--- config.mk ---
export PLATFORM = ihp-sg13g2
export DESIGN_NAME = fp_writeback_collector
export DESIGN_NICKNAME = d
export VERILOG_FILES = /design/src/rtl/fp_writeback_collector_pkg.sv /design/src/rtl/wb_result_fifo.sv /design/src/rtl/fp_writeback_collector.sv
export SDC_FILE = /design/constraint.sdc
export NUM_CORES = 1
export LEC_CHECK = 0
export BUFFER_PORTS_ARGS = -buffer_cell sg13g2_buf_2
export CAP_MARGIN = 5
export CORE_AREA = 20 20 357 327
export DETAILED_ROUTE_END_ITERATION = 10
export DIE_AREA = 0 0 377 347
export PLACE_DENSITY = 0.75
export SYNTH_ARGS = -nofsm -noshare
export SYNTH_HDL_FRONTEND = slang
export SYNTH_HIERARCHICAL = 1
export SYNTH_SLANG_ARGS = --single-unit
--- constraint.sdc ---
create_clock -name clk -period 1.55 [get_ports clk]
set_input_delay 0.0775 -clock clk [delete_from_list [all_inputs] [get_ports clk]]
set_output_delay 0.0775 -clock clk [all_outputs]
set_load 0.05 [all_outputs]
--- src/rtl/fp_writeback_collector_pkg.sv ---
// fp_writeback_collector_pkg: shared widths, vector types and writeback entry layout
package fp_writeback_collector_pkg;
  localparam int REG_BITS = 5;
  localparam int VEC_WIDTH = 4;
  localparam int FP_LATENCY_DEFAULT = 4;
  typedef logic [31:0] Scalar_t;
  typedef Scalar_t [VEC_WIDTH-1:0] Vector_t;
  typedef struct packed {
    logic [REG_BITS-1:0] dst_reg;
    logic dst_type;
    logic [VEC_WIDTH-1:0] mask;
    Vector_t data;
  } WbEntry_t;
  typedef struct packed {
    logic valid;
    logic [REG_BITS-1:0] dst_reg;
    logic dst_type;
    logic [VEC_WIDTH-1:0] mask;
  } meta_t;
endpackage

--- src/rtl/wb_result_fifo.sv ---
// wb_result_fifo: power-of-two result buffer; pointers wrap naturally at DEPTH
module wb_result_fifo
  import fp_writeback_collector_pkg::*;
#(
  parameter int DEPTH = 4
) (
  input  logic clk,
  input  logic rst,
  input  logic push,
  input  logic pop,
  input  WbEntry_t push_data,
  output WbEntry_t head,
  output logic [$clog2(DEPTH):0] count,
  output logic full,
  output logic empty
);
  localparam int AW = $clog2(DEPTH);
  WbEntry_t mem_q [DEPTH];
  WbEntry_t mem_d [DEPTH];
  logic [AW-1:0] wr_ptr_q, wr_ptr_d, rd_ptr_q, rd_ptr_d;
  logic [AW:0] count_q, count_d;
  logic do_push, do_pop;
  assign count = count_q;
  assign full = count_q == (AW+1)'(DEPTH);
  assign empty = count_q == '0;
  assign head = empty ? '0 : mem_q[rd_ptr_q];
  always_comb begin
    do_push = push && !full;
    do_pop = pop && !empty;
    mem_d = mem_q;
    if (do_push) mem_d[wr_ptr_q] = push_data;
    wr_ptr_d = wr_ptr_q + AW'(do_push);
    rd_ptr_d = rd_ptr_q + AW'(do_pop);
    count_d = count_q + (AW+1)'(do_push) - (AW+1)'(do_pop);
  end
  always_ff @(posedge clk) begin
    mem_q <= mem_d;
    if (rst) begin
      wr_ptr_q <= '0;
      rd_ptr_q <= '0;
      count_q <= '0;
    end else begin
      wr_ptr_q <= wr_ptr_d;
      rd_ptr_q <= rd_ptr_d;
      count_q <= count_d;
    end
  end
endmodule

--- src/rtl/fp_writeback_collector.sv ---
// fp_writeback_collector: tracks FP destination metadata alongside the FP pipe and buffers results for writeback
module fp_writeback_collector
  import fp_writeback_collector_pkg::*;
#(
  parameter int FP_LATENCY = FP_LATENCY_DEFAULT,
  parameter int BUF_DEPTH = 4
) (
  input  logic clk,
  input  logic rst,
  input  logic issueValid,
  output logic issueReady,
  input  logic [REG_BITS-1:0] issueDstReg,
  input  logic issueDstType,
  input  logic [VEC_WIDTH-1:0] issueMask,
  output logic fpStall,
  input  Vector_t fpResult,
  output logic wbValid,
  input  logic wbReady,
  output logic [REG_BITS-1:0] wbDstReg,
  output logic wbDstType,
  output logic [VEC_WIDTH-1:0] wbMask,
  output Vector_t wbData,
  output logic busy
);
  meta_t stage_q [FP_LATENCY];
  meta_t stage_d [FP_LATENCY];
  meta_t tail;
  WbEntry_t push_entry, head;
  logic [$clog2(BUF_DEPTH):0] count;
  logic full, empty, push, any_valid;
  assign tail = stage_q[FP_LATENCY-1];
  // Stall only when the tail has somewhere to go but the buffer is full (registered count)
  assign fpStall = tail.valid && full;
  assign issueReady = !fpStall;
  assign push = tail.valid && !fpStall && (tail.mask != '0);
  assign push_entry = {tail.dst_reg, tail.dst_type, tail.mask, fpResult};
  assign wbValid = !empty;
  assign wbDstReg = head.dst_reg;
  assign wbDstType = head.dst_type;
  assign wbMask = head.mask;
  assign wbData = head.data;
  assign busy = any_valid || (count != '0);
  always_comb begin
    stage_d = stage_q;
    if (!fpStall) begin
      stage_d[0].valid = issueValid;
      stage_d[0].dst_reg = issueDstReg;
      stage_d[0].dst_type = issueDstType;
      stage_d[0].mask = issueMask;
      for (int i = 1; i < FP_LATENCY; i++) stage_d[i] = stage_q[i-1];
    end
  end
  always_comb begin
    any_valid = 1'b0;
    for (int i = 0; i < FP_LATENCY; i++) any_valid = any_valid | stage_q[i].valid;
  end
  always_ff @(posedge clk) begin
    if (rst) begin
      for (int i = 0; i < FP_LATENCY; i++) stage_q[i] <= '0;
    end else begin
      stage_q <= stage_d;
    end
  end
  wb_result_fifo #(.DEPTH(BUF_DEPTH)) u_fifo (
    .clk(clk),
    .rst(rst),
    .push(push),
    .pop(wbValid && wbReady),
    .push_data(push_entry),
    .head(head),
    .count(count),
    .full(full),
    .empty(empty)
  );
endmodule

# Word-level counts from Yosys, hierarchy flattened
# Index checks and enable logic that the tools add are counted.
[word_totals] elab_cells=81 in_bits=142 regBits=603 out_inout_bits=142
[op_classes] mux=7 reduce_logical=14 eq_ne=1 add_sub_neg=4 bitwise_logic=5 order_cmp=3
[op_table] operator="bitwise mux 552 bit" count=1
[op_table] operator="two-way mux 138 bit" count=4
[op_table] operator="binary-select mux 138 bit (select 2 bit)" count=1
[op_table] operator="demux 138 bit (select 2 bit)" count=1
[op_table] operator="logical AND 1 bit" count=7
[op_table] operator=">= comparator 3 bit, second input constant" count=2
[op_table] operator="inverter 2 -> 3 bit" count=2
[op_table] operator="adder 2 x 1 -> 2 bit" count=2
[op_table] operator="nonzero test 4 bit" count=1
[op_table] operator="adder 3 x 1 -> 3 bit" count=1
[op_table] operator="equality test 3 bit, second input constant" count=1
[op_table] operator="zero test 1 bit" count=3
[op_table] operator="zero test 3 bit" count=1
[op_table] operator="< comparator 3 x 1 -> 1 bit, second input constant" count=1
[op_table] operator="bitwise OR 1 bit" count=3
[op_table] operator="nonzero test 3 bit" count=1
[op_table] operator="subtractor 3 x 1 -> 3 bit" count=1
[op_table] operator="logical OR 1 bit" count=1

# Longest topological paths before layout
# Gate-level depths: netlist (run 1).
[logic_depth] ltp_word=8 mapped_depth=12 mapped_depth_nobuf=7

# Hierarchy
# The synthesis (run 1) kept the hierarchy.
[by_module_without_submodules] module="wb_result_fifo" n_inst=1 seq_area_each_um2=27384.7 cells_per_inst=1550 area_each_um2=46976.6
[by_module_without_submodules] module="fp_writeback_collector" n_inst=1 seq_area_each_um2=2155.5 cells_per_inst=165 area_each_um2=3754.0

# Worst setup path before layout (run 1)
# Ideal clock, no wire load.
[synth_path] kind="flip-flop to flip-flop" start="reg u_fifo.count_q[1], in the netlist u_fifo/count[1]" end="reg u_fifo.count_q[2], in the netlist u_fifo/count[2]" path_slack_ns=0.117 required_time_ns=1.412 arrival_ns=1.295 path_stages_with_launch=13 setup_ns=0.138 synth_period_minus_slack_ns=1.433 path_buffers=6 path_cell_list="dfrbpq_1 -> buf_2 -> nor3_1 -> buf_1 -> buf_2 -> buf_2 -> nor2b_1 -> buf_1 -> nor2b_1 -> and2_1 -> buf_1 -> nor2_1 -> nor4_1"
[synth_via] word_cells_on_any_way=13 cone_classes="add/sub: 2; eq/ne: 1; reduce/logical: 10"
[synth_rtl] element="start: declaration" line="wb_result_fifo.sv:21" rtl="logic [AW:0] count_q, count_d;"
[synth_rtl] element="start signal: assignment" line="wb_result_fifo.sv:45" rtl="count_q <= count_d;"
[synth_rtl] element="zero test 3 bit (*)" line="wb_result_fifo.sv:25" rtl="assign empty = count_q == '0;"
[synth_rtl] element="named net empty" line="fp_writeback_collector.sv:30" rtl="logic full, empty, push, any_valid;"
[synth_rtl] element="zero test 1 bit (*)" line="wb_result_fifo.sv:29, fp_writeback_collector.sv:37"
[synth_rtl] element="logical AND 1 bit" line="fp_writeback_collector.sv:68" rtl=".pop(wbValid && wbReady),"
[synth_rtl] element="logical AND 1 bit (*)" line="wb_result_fifo.sv:29" rtl="do_pop = pop && !empty;"
[synth_rtl] element="subtractor 3 x 1 -> 3 bit (*)" line="wb_result_fifo.sv:34" rtl="count_d = count_q + (AW+1)'(do_push) - (AW+1)'(do_pop);"
# Mark *: on every way through the listed nets, which the timed path passes. The rest lies on a longest branch.
# A chain may end at the register's enable or synchronous reset.

# Worst setup path after layout (run 1)
[layout_path] start="reg u_fifo.rd_ptr_q[0]" end="out wbDstType"
[layout_via] elab_chain_cells=5
[layout_rtl] element="start: declaration" line="wb_result_fifo.sv:20" rtl="logic [AW-1:0] wr_ptr_q, wr_ptr_d, rd_ptr_q, rd_ptr_d;"
[layout_rtl] element="start signal: assignment" line="wb_result_fifo.sv:44" rtl="rd_ptr_q <= rd_ptr_d;"
[layout_rtl] element="inverter 2 -> 3 bit (not written as such)" line="wb_result_fifo.sv:26" rtl="assign head = empty ? '0 : mem_q[rd_ptr_q];"
[layout_rtl] element="binary-select mux 138 bit (select 2 bit)" line="wb_result_fifo.sv:26"
[layout_rtl] element="two-way mux 138 bit (not written as such) (2 in series)" line="wb_result_fifo.sv:26"
[layout_rtl] element="two-way mux 138 bit" line="wb_result_fifo.sv:26"
[layout_rtl] element="end: declaration" line="fp_writeback_collector.sv:20" rtl="output logic wbDstType,"
# No other way between the ends. The select of a mux whose other input is x is not followed.

==> results.md, run 1 <==
- Status: complete, but fails checks
- Failing checks: max-fanout violations
- CP startpoint kind: flip-flop
- Crit path kind: reg -> out
- Die area: 0.131 mm²
- Overall Global Routing Usage: 8.93%
- Cell count after synthesis: 1,715
- # clock sinks: 603
- Initial Utilization: 49.9%
- Avg Cell Area, Syn: 29.6 µm²
- Leak Pwr: 2.86 µW
- Final critical-path required period: 1.46 ns
- Worst-path fanout max: 8
- Share of cells above drive strength 1: 19.7%
- Area delta synth->final: 29.7%
- Vias: 16.5k
- Fin crit share: 94.4%
- H-tree level count: 4
- CTS root buf: buf_16
- CP arrival: 1.39 ns
- DRT antenna net count: 0
- GR peak layer: Metal2
- DRT Pass-1 Iters: 4
- Final Hold Violating Endpoints: 0
- Largest net degree at the start of global routing: 17
- Vias in the first global route: 18.4k
- CTS tree: done
- Minimum hold slack: 0.0758 ns
- I/O pin count: 284
- Top delay family on crit path: buffers and inverters
- # rows: 80
- Metal3 usage: 12.6%
- DRC Markers: 0
- Max Freq: 0.684 GHz
- Die Y: 347 µm
- Setup tns final: 0 ns
- Metal4 Routed Length: 1030 µm
- Fill cells: 4,316
- Synthesized cell area: 0.0507 mm²
- GRT Metal2 Usage: 24.2%
- Initial antenna violation count: 0
- Cts bufs inserted: 93
- Worst-skew pair later-pin latency: 0.34 ns
- Worst-path cell chain: buf_8, buf_2, mux4_1, nor2b_1, buf_4
- Final HPWL DP: 68,300 µm
- Worst min-delay path category: in -> reg
- Setup crit end kind: primary output
- RSZ-0062 raised after global routing: yes
- Final Core Density: 64.7%
- Layout Nets: 3,076
- Slowest library cell on the worst path: dfrbpq_2
- DRT iter0 DRCs: 649
- Yosys Warn Count: 4
- CTS Buffer Depth: 3
- Max-fanout violation count: 1
- Metal4 Use GR: 0.0863%
- Metal2 WL: 55,200 µm
- Final setup vio count: 0
- Final wirelength: 91,300 µm
- Chip width: 377 µm
- Core Region: 0.102 mm²
- TAP cells: 0
- Clock Pin Slew Worst Setup and Hold Paths: 0.03 ns
- Slew HR: 89.2%
- Global-route wire length before repair: 138,000 µm
- Vias per cell: 5.61
- Clk_skew: 0.0162 ns
- Crit path buf inv count: 3
- Average wire per standard cell: 31.1 µm
- Ant. Diodes: 0
- PortBufs: 283
- RePlAce Congestion: 0.495
- Max Cap Viol: 0
- Flops & latches, synth: 603
- Worst path max stage delay: 0.21 ns
- Seq/Total Area, Yosys: 58.2%
- Pwr Density: 565 mW/mm²
- VDD IR-drop max: 7410 µV
- Slew Viols, Final: 0
- Yosys cell types: 30
- Tot Pwr: 37,200 µW
- Remaining Overflow, GRT: 0
- Metal3 wire length: 35,100 µm
- Worst path required time: 1.47 ns
- Worst slew pin tran: 0.270 ns
[sequential cells by signal, summed over array words and instances (netlist names)]
signal           flops
push_entry          10
stage_q             34
u_fifo/count         3
u_fifo/mem_q       552
u_fifo/rd_ptr_q      2
u_fifo/wr_ptr_q      2
[power breakdown]
group / internal, µW / switching (µW) / total (µW)
registers: 21600 / 210 / 21800
logic: 1070 / 588 / 1660
clock network: 9170 / 4550 / 13700
total: 31800 / 5350 / 37200
[cell usage after synthesis, drive strengths merged]
cell	instances	area (µm²)
inv	7	50.8
nor4	3	32.7
nand3b	1	12.7
or2	1	9.07
mux2	596	10800
dfrbpq	603	29500
a21oi	3	27.2
and3	1	12.7
nand2b	1	14.5
nor2	11	79.8
nor3	5	45.4
or3	3	38.1
xor2	2	29.0
a221oi	1	14.5
nor2b	196	1780
and2	3	29.0
nand3	1	9.07
o21ai	3	27.2
buf	130	2840
nand2	2	14.5
xnor2	2	29.0
mux4	138	5260
tiehi	2	14.5
[cells in the final DEF (no fill, tap or decap)]
| cell type | n |
|---|---|
| nand2b_2 | 1 |
| dfrbpq_1 | 602 |
| buf_8 | 91 |
| nor2_1 | 9 |
| buf_1 | 56 |
| and3_1 | 1 |
| a21oi_1 | 3 |
| or2_1 | 1 |
| mux2_2 | 6 |
| mux2_1 | 590 |
| xor2_1 | 2 |
| buf_2 | 230 |
| tiehi | 603 |
| a221oi_1 | 1 |
| nor2b_2 | 8 |
| nor4_1 | 2 |
| buf_4 | 132 |
| inv_1 | 6 |
| nor4_2 | 1 |
| dfrbpq_2 | 1 |
| xnor2_1 | 2 |
| o21ai_1 | 3 |
| inv_8 | 1 |
| nor2_2 | 2 |
| nor2b_1 | 188 |
| and2_2 | 1 |
| nand3_1 | 1 |
| or3_1 | 3 |
| dlygate4sd3_1 | 139 |
| and2_1 | 2 |
| nor3_1 | 2 |
| buf_16 | 103 |
| nor3_2 | 3 |
| nand3b_1 | 1 |
| mux4_1 | 138 |
| nand2_1 | 2 |
[through the flow]
step / setup WS, ns / cells / cell area, µm²
after floorplan: 0.117 / 2316 / 55100
after global placement: 0.0150 / 2690 / 57800
after detailed placement: -0.213 / 2691 / 57800
after CTS: 0.000299 / 2931 / 64900
after global routing: -0.0332 / 2937 / 65800
final: 0.0874 / 2937 / 65800
[cells by family (layout without fill, tap and decap cells)]
kind of cell    Yosys count  count (layout)  share of synthesized area, %
compound gates            7               7                         0.136
xor+xnor                  4               4                         0.114
buf+inv                 137             758                          5.70
flops                   603             603                          58.2
mux                     734             734                          31.7
other cells               2             603                        0.0286
simple gates            228             228                          4.09
[layer usage]
| metal | up-vias | share of wire [%] |
|---|---|---|
| Metal5 | - | 0.013 |
| Metal4 | 2 | 1.1 |
| Metal3 | 139 | 38 |
| Metal2 | 7613 | 60 |
| Metal1 | 8716 | - |
[final timing paths]
kind                                      start                     endpoint  slack (ns)  depth (start not counted)
setup reg to reg     u_fifo/count[0]$_SDFF_PP0_  u_fifo/mem_q[245]$_DFFE_PP_        0.12                         10
hold reg to reg        stage_q[21]$_SDFFE_PP0N_     stage_q[10]$_SDFFE_PP0N_        0.31                          2
setup / recovery  u_fifo/rd_ptr_q[0]$_SDFF_PP0_                    wbDstType        0.09                          5
hold / removal                              rst     stage_q[10]$_SDFFE_PP0N_        0.08                          3
[tightest hold or removal path, stage by stage]
cell and delay [ns]:
buf_2 0.10, buf_1 0.15, a21oi_1 0.05
[area by class of cell]
class | instances | area (µm²) | area share (%)
clock buffer | 98 | 4450 | 6.75
multi-input combinational | 973 | 18400 | 27.9
inverter | 7 | 50.8 | 0.0772
sequential | 603 | 29500 | 44.9
tie | 603 | 4380 | 6.65
timing repair buffer | 653 | 9050 | 13.8
[what timing repair did]
action / CTS / global route
hold buffers: 139 / 0
pin swaps: 1 / 3
setup buffers: 3 / 6
setup endpoints to repair: 289 / 280
gates resized for setup: 79 / 144
hold endpoints to repair: 523 / 0
(Power assumes the default switching activity.)
==> inputs of run 2 (changes only) <==
--- a/config.mk
+++ b/config.mk
@@ -11,6 +11,7 @@
 export DETAILED_ROUTE_END_ITERATION = 10
 export DIE_AREA = 0 0 377 347
 export PLACE_DENSITY = 0.75
+export REMOVE_ABC_BUFFERS = 1
 export SYNTH_ARGS = -nofsm -noshare
 export SYNTH_HDL_FRONTEND = slang
 export SYNTH_HIERARCHICAL = 1
==> run 2 against run 1 <==
Net effect: the flow still finishes with violations (max-fanout violations); setup slack got worse by 0.0084 ns; highest routed layer is now Metal4; largest cell class unchanged; critical path depth rose by 3; power barely moved; cell count rose by 0.20%; die area did not move.
==> results.md, run 2 (synthesis results as in run 1) <==
- Chip width: 377 µm (unchanged)
- DRT antenna net count: 0 (unchanged)
- # rows: 80 (unchanged)
- Status: complete, but fails checks (unchanged)
- Share of cells above drive strength 1: 19.1% (was 19.7%)
- DRT Pass-1 Iters: 4 (unchanged)
- Post-Layout Cell Count: 2,943 (was 2,937)
- Die area: 0.131 mm² (unchanged)
- Vias per cell: 5.51 (was 5.61)
- Initial Utilization: 49.9% (unchanged)
- Failing checks: max-fanout violations (unchanged)
- Pwr Density: 572 mW/mm² (was 565 mW/mm²)
- DRC Markers: 0 (unchanged)
- Core Region: 0.102 mm² (unchanged)
- Worst slew pin tran: 0.252 ns (was 0.270 ns)
- VDD IR-drop max: 11,600 µV (was 7410 µV)
- Max Freq: 0.680 GHz (was 0.684 GHz)
- CP startpoint kind: flip-flop (unchanged)
- Crit path kind: reg -> out (unchanged)
- Final wirelength: 89,100 µm (was 91,300 µm)
- Vias in the first global route: 18.5k (was 18.4k)
- Commonest non-fill, non-tap cell in the layout: tiehi (unchanged)
- Worst-skew pair later-pin latency: 0.33 ns (was 0.34 ns)
- Minimum hold slack: 0.147 ns (was 0.0758 ns)
- Largest net degree at the start of global routing: 17 (unchanged)
- PortBufs: 283 (unchanged)
- Final Core Density: 64.0% (was 64.7%)
- Worst path required time: 1.47 ns (about the same)
- CTS root buf: buf_16 (unchanged)
- Setup crit end kind: primary output (unchanged)
- Initial antenna violation count: 0 (unchanged)
- Slew Viols, Final: 0 (unchanged)
- Global-route wire length before repair: 137,000 µm (was 138,000 µm)
- Die Y: 347 µm (unchanged)
- Final critical-path required period: 1.47 ns (was 1.46 ns)
- I/O pin count: 284 (unchanged)
- Area delta synth->final: 28.4% (was 29.7%)
- Worst setup margin: 0.0790 ns (was 0.0874 ns)
- Multi-input gate area: 0.0183 mm² (was 0.0184 mm²)
- H-tree level count: 4 (unchanged)
- Ant. Diodes: 0 (unchanged)
- Sequential power share: 58.6% (about the same)
- Fill cells: 4,359 (was 4,316)
- Logic pwr share: 4.4% (was 4.5%)
- Internal: 31,800 µW (about the same)
- Switching Share: 14.5% (was 14.4%)
- Worst-path fanout max: 8 (unchanged)
- Top reg by flops: u_fifo/mem_q (unchanged)
- Vias: 16.2k (was 16.5k)
- CTS tree: done (unchanged)
- RePlAce Congestion: 0.500 (was 0.495)
- Max Cap Viol: 0 (unchanged)
- NetSw: 5380 µW (was 5350 µW)
- Layout Nets: 3,082 (was 3,076)
- Final instance area: 0.0651 mm² (was 0.0658 mm²)
- Worst min-delay path category: in -> reg (unchanged)
- Post-DP Area: 0.0576 mm² (was 0.0578 mm²)
- CTS Buffer Depth: 3 (unchanged)
- Final Hold Violating Endpoints: 0 (unchanged)
- CP arrival: 1.39 ns (about the same)
- Clk_skew: 0.00802 ns (was 0.0162 ns)
- Fin crit share: 94.9% (was 94.4%)
- Clock network fraction of total power: 37.0% (was 36.9%)
- TAP cells: 0 (unchanged)
- DRT iter0 DRCs: 601 (was 649)
- RSZ-0062 raised after global routing: yes (unchanged)
- Clock Pin Slew Worst Setup and Hold Paths: 0.02 ns (was 0.03 ns)
- Max reg flops: 552 (unchanged)
- Slew HR: 89.9% (was 89.2%)
- # clock sinks: 603 (unchanged)
- Leak Pwr: 2.89 µW (was 2.86 µW)
- Overall Global Routing Usage: 8.76% (was 8.93%)
- DP Worst Slack: -0.0953 ns (was -0.213 ns)
- Average wire per standard cell: 30.3 µm (was 31.1 µm)
- Cts bufs inserted: 93 (unchanged)
- Max-fanout violation count: 1 (unchanged)
- Final HPWL DP: 66,500 µm (was 68,300 µm)
- FF/Latch Area: 0.0295 mm² (about the same)
- Final setup vio count: 0 (unchanged)
- Highest-count cells in the layout ignoring fill and taps: tiehi, dfrbpq_1, mux2_1 (unchanged)
- Remaining Overflow, GRT: 0 (unchanged)
- Dpl cells: 2,699 (was 2,691)
-- run 2: stage by stage --
step	total power (µW)	TNS (ns)
CTS	37400	-0.746
global placement	23300	-1.90
detailed placement	23300	-6.94
global route	38100	-0.255
finish	37200	0
floorplan	22900	-2472.70
-- run 2: final timing paths --
path	start	endpoint	slack, ns	cells past startpoint
setup / recovery	u_fifo/count[1]$_SDFF_PP0_	wbValid	0.08	8
hold / removal	wbReady	u_fifo/rd_ptr_q[1]$_SDFF_PP0_	0.15	5
setup reg to reg	u_fifo/count[0]$_SDFF_PP0_	u_fifo/mem_q[267]$_DFFE_PP_	0.11	9
hold reg to reg	u_fifo/mem_q[226]$_DFFE_PP_	u_fifo/mem_q[226]$_DFFE_PP_	0.31	1
-- run 2: repair_timing --
action                     in CTS  in global routing
setup buffers                   1                  6
setup endpoints to repair     285                413
pin swaps                       1                  4
gates resized for setup        56                 87
hold endpoints to repair      523                  1
hold buffers                  140                  1
-- run 2: layer usage --
metal | share of wire (%) | wire length (µm) | global-route usage [%] | up-vias
Metal5 | 0 | 0 | 0 | -
Metal4 | 0.98 | 877 | 0.0607 | 0
Metal3 | 40 | 36000 | 13.2 | 125
Metal2 | 59 | 52200 | 22.8 | 7377
Metal1 | - | - | - | 8725
-- run 2: cell type report --
| type | instances | area share (%) |
|---|---|---|
| Sequential cell | 603 | 45.4 |
| Multi-Input combinational cell | 973 | 28.2 |
| Timing Repair Buffer | 659 | 12.8 |
| Clock buffer | 98 | 6.83 |
| Tie cell | 603 | 6.72 |
| Inverter | 7 | 0.0780 |
-- run 2: critical path, cell delays in order, from the launching register on --
cell and delay, ns:
dfrbpq_2 0.20, buf_8 0.08, nor3_2 0.18, buf_8 0.15, buf_1 0.10, buf_8 0.09, buf_1 0.09, inv_1 0.04
buf_2 0.13
-- run 2: power groups by stage --
| stage | Sequential, µW | Combinational (µW) | Clock, µW |
|---|---|---|---|
| 2_1_floorplan | 21900 | 1010 | 0 |
| 3_3_place_gp | 21900 | 1350 | 0 |
| 3_5_place_dp | 22000 | 1370 | 0 |
| 4_1_cts | 21800 | 1610 | 13900 |
| 5_1_grt | 21800 | 1770 | 14500 |
| 6_report | 21800 | 1640 | 13800 |
==> inputs of run 3 (changes only) <==
--- a/config.mk
+++ b/config.mk
@@ -7,10 +7,10 @@
 export LEC_CHECK = 0
 export BUFFER_PORTS_ARGS = -buffer_cell sg13g2_buf_2
 export CAP_MARGIN = 5
-export CORE_AREA = 20 20 357 327
+export CORE_AREA = 20 20 348 318
 export DETAILED_ROUTE_END_ITERATION = 10
-export DIE_AREA = 0 0 377 347
-export PLACE_DENSITY = 0.75
+export DIE_AREA = 0 0 368 338
+export PLACE_DENSITY = 0.79
 export REMOVE_ABC_BUFFERS = 1
 export SYNTH_ARGS = -nofsm -noshare
 export SYNTH_HDL_FRONTEND = slang
==> run 3 against run 2 <==
Net effect: the flow still finishes with violations (max-fanout violations); largest power group unchanged; clock skew up 0.0018 ns; setup slack better by 0.014 ns; maximum frequency up 0.93%; final area up 0.47%; highest routed layer is now Metal5; largest cell class unchanged.
==> results.md, run 3 (synthesis results as in run 1) <==
- Status: complete, but fails checks (unchanged)
- Failing checks: max-fanout violations (unchanged)
- Final setup vio count: 0 (unchanged)
- CTS tree: done (unchanged)
- Setup crit end kind: primary output (unchanged)
- Max Cap Viol: 0 (unchanged)
- Max-fanout violation count: 1 (unchanged)
- RSZ-0062 raised after global routing: yes (unchanged)
- Vias: 16.6k (was 16.2k)
- NetSw: 5430 µW (was 5380 µW)
- Max Freq: 0.686 GHz (was 0.680 GHz)
- Average wire per standard cell: 31.9 µm (was 30.3 µm)
- Layout Nets: 3,067 (was 3,082)
- Worst path required time: 1.47 ns (about the same)
- Worst-path cell chain: buf_8, buf_4, buf_8, mux4_1, nor2b_2, buf_8 (was buf_8, nor3_2, buf_8, buf_1, buf_8, buf_1, inv_1, buf_2)
- Cts bufs inserted: 93 (unchanged)
- Worst min-delay path category: in -> reg (unchanged)
- Final HPWL DP: 68,900 µm (was 66,500 µm)
- Tot Pwr: 37,300 µW (was 37,200 µW)
- Chip width: 368 µm (was 377 µm)
- Ant. Diodes: 0 (unchanged)
- Final Hold Violating Endpoints: 0 (unchanged)
- Crit path kind: reg -> out (unchanged)
- CP startpoint kind: flip-flop (unchanged)
- Vias in the first global route: 18.5k (about the same)
- Leak Pwr: 2.56 µW (was 2.89 µW)
- TAP cells: 0 (unchanged)
- Slowest library cell on the worst path: mux4_1 (was dfrbpq_2)
- Die area: 0.124 mm² (was 0.131 mm²)
- Commonest non-fill, non-tap cell in the layout: tiehi (unchanged)
- Worst setup path endpoint: wbData[116] (was wbValid)
- DRT iter0 DRCs: 761 (was 601)
- R2R setup slack: 0.10 ns (was 0.11 ns)
- RePlAce Congestion: 0.531 (was 0.500)
- I/O pin count: 284 (unchanged)
- Setup tns final: 0 ns (unchanged)
- Largest net degree at the start of global routing: 17 (unchanged)
- # rows: 78 (was 80)
- Worst-skew pair later-pin latency: 0.34 ns (was 0.33 ns)
- Core Region: 0.0967 mm² (was 0.102 mm²)
- Final critical-path required period: 1.46 ns (was 1.47 ns)
- Initial antenna violation count: 0 (unchanged)
- Vias per cell: 5.65 (was 5.51)
- Initial Utilization: 52.5% (was 49.9%)
- Worst r2r src: u_fifo/count[0]$_SDFF_PP0_ (unchanged)
- VDD IR-drop max: 9790 µV (was 11,600 µV)
- Pwr Density: 570 mW/mm² (was 572 mW/mm²)
- Metal2 WL: 56,200 µm (was 52,200 µm)
- Worst-path fanout max: 8 (unchanged)
- Worst path max stage delay: 0.26 ns (was 0.20 ns)
- Max layer used: Metal5 (was Metal4)
- DRT antenna net count: 0 (unchanged)
- Clock Pin Slew Worst Setup and Hold Paths: 0.02 ns (about the same)
- Remaining Overflow, GRT: 0 (unchanged)
- Dpl cells: 2,688 (was 2,699)
- Final wirelength: 93,400 µm (was 89,100 µm)
- Sequential power share: 58.5% (was 58.6%)
- Logic pwr share: 4.5% (was 4.4%)
- Overall Global Routing Usage: 9.66% (was 8.76%)
- CTS root buf: buf_16 (unchanged)
- H-tree level count: 4 (unchanged)
- Post-Layout Cell Count: 2,928 (was 2,943)
- CTS Buffer Depth: 3 (unchanged)
- PortBufs: 283 (unchanged)
- DRT Pass-1 Iters: 5 (was 4)
- Reg2reg end: u_fifo/mem_q[431]$_DFFE_PP_ (was u_fifo/mem_q[267]$_DFFE_PP_)
- Max reg flops: 552 (unchanged)
- Metal4 Routed Length: 1220 µm (was 877 µm)
- Slew HR: 89.6% (was 89.9%)
- Fin crit share: 94.0% (was 94.9%)
- Highest-count cells in the layout ignoring fill and taps: tiehi, dfrbpq_1, mux2_1 (unchanged)
- FF-to-FF path depth: 9 (unchanged)
- Top reg by flops: u_fifo/mem_q (unchanged)
- Worst slew pin tran: 0.262 ns (was 0.252 ns)
- Final instance area: 0.0654 mm² (was 0.0651 mm²)
- Global-route wire length before repair: 141,000 µm (was 137,000 µm)
- Share of cells above drive strength 1: 19.8% (was 19.1%)
- Area delta synth->final: 29.0% (was 28.4%)
- Clk_skew: 0.00986 ns (was 0.00802 ns)
- Switching Share: 14.6% (was 14.5%)
- Slew Viols, Final: 0 (unchanged)
- Die Y: 338 µm (was 347 µm)
- # clock sinks: 603 (unchanged)
- Internal: 31,800 µW (about the same)
- Post-DP Area: 0.0576 mm² (about the same)
- DRC Markers: 0 (unchanged)
- Metal3 wire length: 36,000 µm (about the same)
- Most used cell, CP: buf_8 (unchanged)
- CP arrival: 1.38 ns (was 1.39 ns)
- Critical path origin: u_fifo/rd_ptr_q[0]$_SDFF_PP0_ (was u_fifo/count[1]$_SDFF_PP0_)
- Clock network fraction of total power: 37.0% (about the same)
run 3: stage by stage:
| step | hold slack, ns | util, % | setup slack, ns |
|---|---|---|---|
| floorplan | 0.130 | - | -6.42 |
| global placement | 0.283 | 59.6 | -0.0115 |
| detailed placement | 0.296 | 59.6 | -0.0261 |
| CTS | 0.00167 | 67.0 | -0.00928 |
| global route | 0.00757 | 67.7 | -0.0363 |
| finish | 0.0490 | 67.7 | 0.0925 |
run 3: cell type report:
| class | count | area [µm²] |
|---|---|---|
| fill | 3940 | 31200 |
| sequential | 603 | 29500 |
| multi-input combinational | 973 | 18400 |
| timing repair buffer | 644 | 8650 |
| clock buffer | 98 | 4450 |
| tie | 603 | 4380 |
| inverter | 7 | 50.8 |
run 3: worst min path at each step:
stage / startpoint / end / slack, ns / depth (start not counted)
finish: rst / stage_q[35]$_SDFFE_PP0N_ / 0.05 / 3
global route: issueMask[3] / stage_q[36]$_SDFFE_PP0N_ / 0.008 / 3
CTS: issueMask[3] / stage_q[36]$_SDFFE_PP0N_ / 0.002 / 3
detailed placement: fpResult[72] / u_fifo/mem_q[348]$_DFFE_PP_ / 0.30 / 2
global placement: stage_q[21]$_SDFFE_PP0N_ / stage_q[10]$_SDFFE_PP0N_ / 0.28 / 2
floorplan: rst / stage_q[10]$_SDFFE_PP0N_ / 0.13 / 1
run 3: worst max-delay path, delay by kind of cell, from the launching register on:
family	cells	cell delay, ns
flip-flops	1	0.22
buffers and inverters	4	0.46
multiplexers	1	0.26
AND/OR/NAND/NOR	1	0.11
run 3: layer usage:
metal / vias up / GRT usage (%)
Metal1: 8692 / -
Metal2: 7649 / 26.2
Metal3: 207 / 13.8
Metal4: 2 / 0.0483
Metal5: - / 0
run 3: timing repair:
| item | CTS | global route |
|---|---|---|
| hold buffers | 139 | 0 |
| setup endpoints to repair | 146 | 464 |
| setup buffers | 3 | 1 |
| gates cloned | 0 | 0 |
| pin swaps | 0 | 1 |
| gates resized for setup | 84 | 115 |
| hold endpoints to repair | 522 | 0 |
run 3: power groups by stage:
stage / sequential (µW) / combinational (µW) / clock [µW]
2_1_floorplan: 21900 / 1010 / 0
3_3_place_gp: 21900 / 1360 / 0
3_5_place_dp: 22000 / 1390 / 0
4_1_cts: 21800 / 1630 / 13900
5_1_grt: 21900 / 1800 / 14500
6_report: 21800 / 1680 / 13800
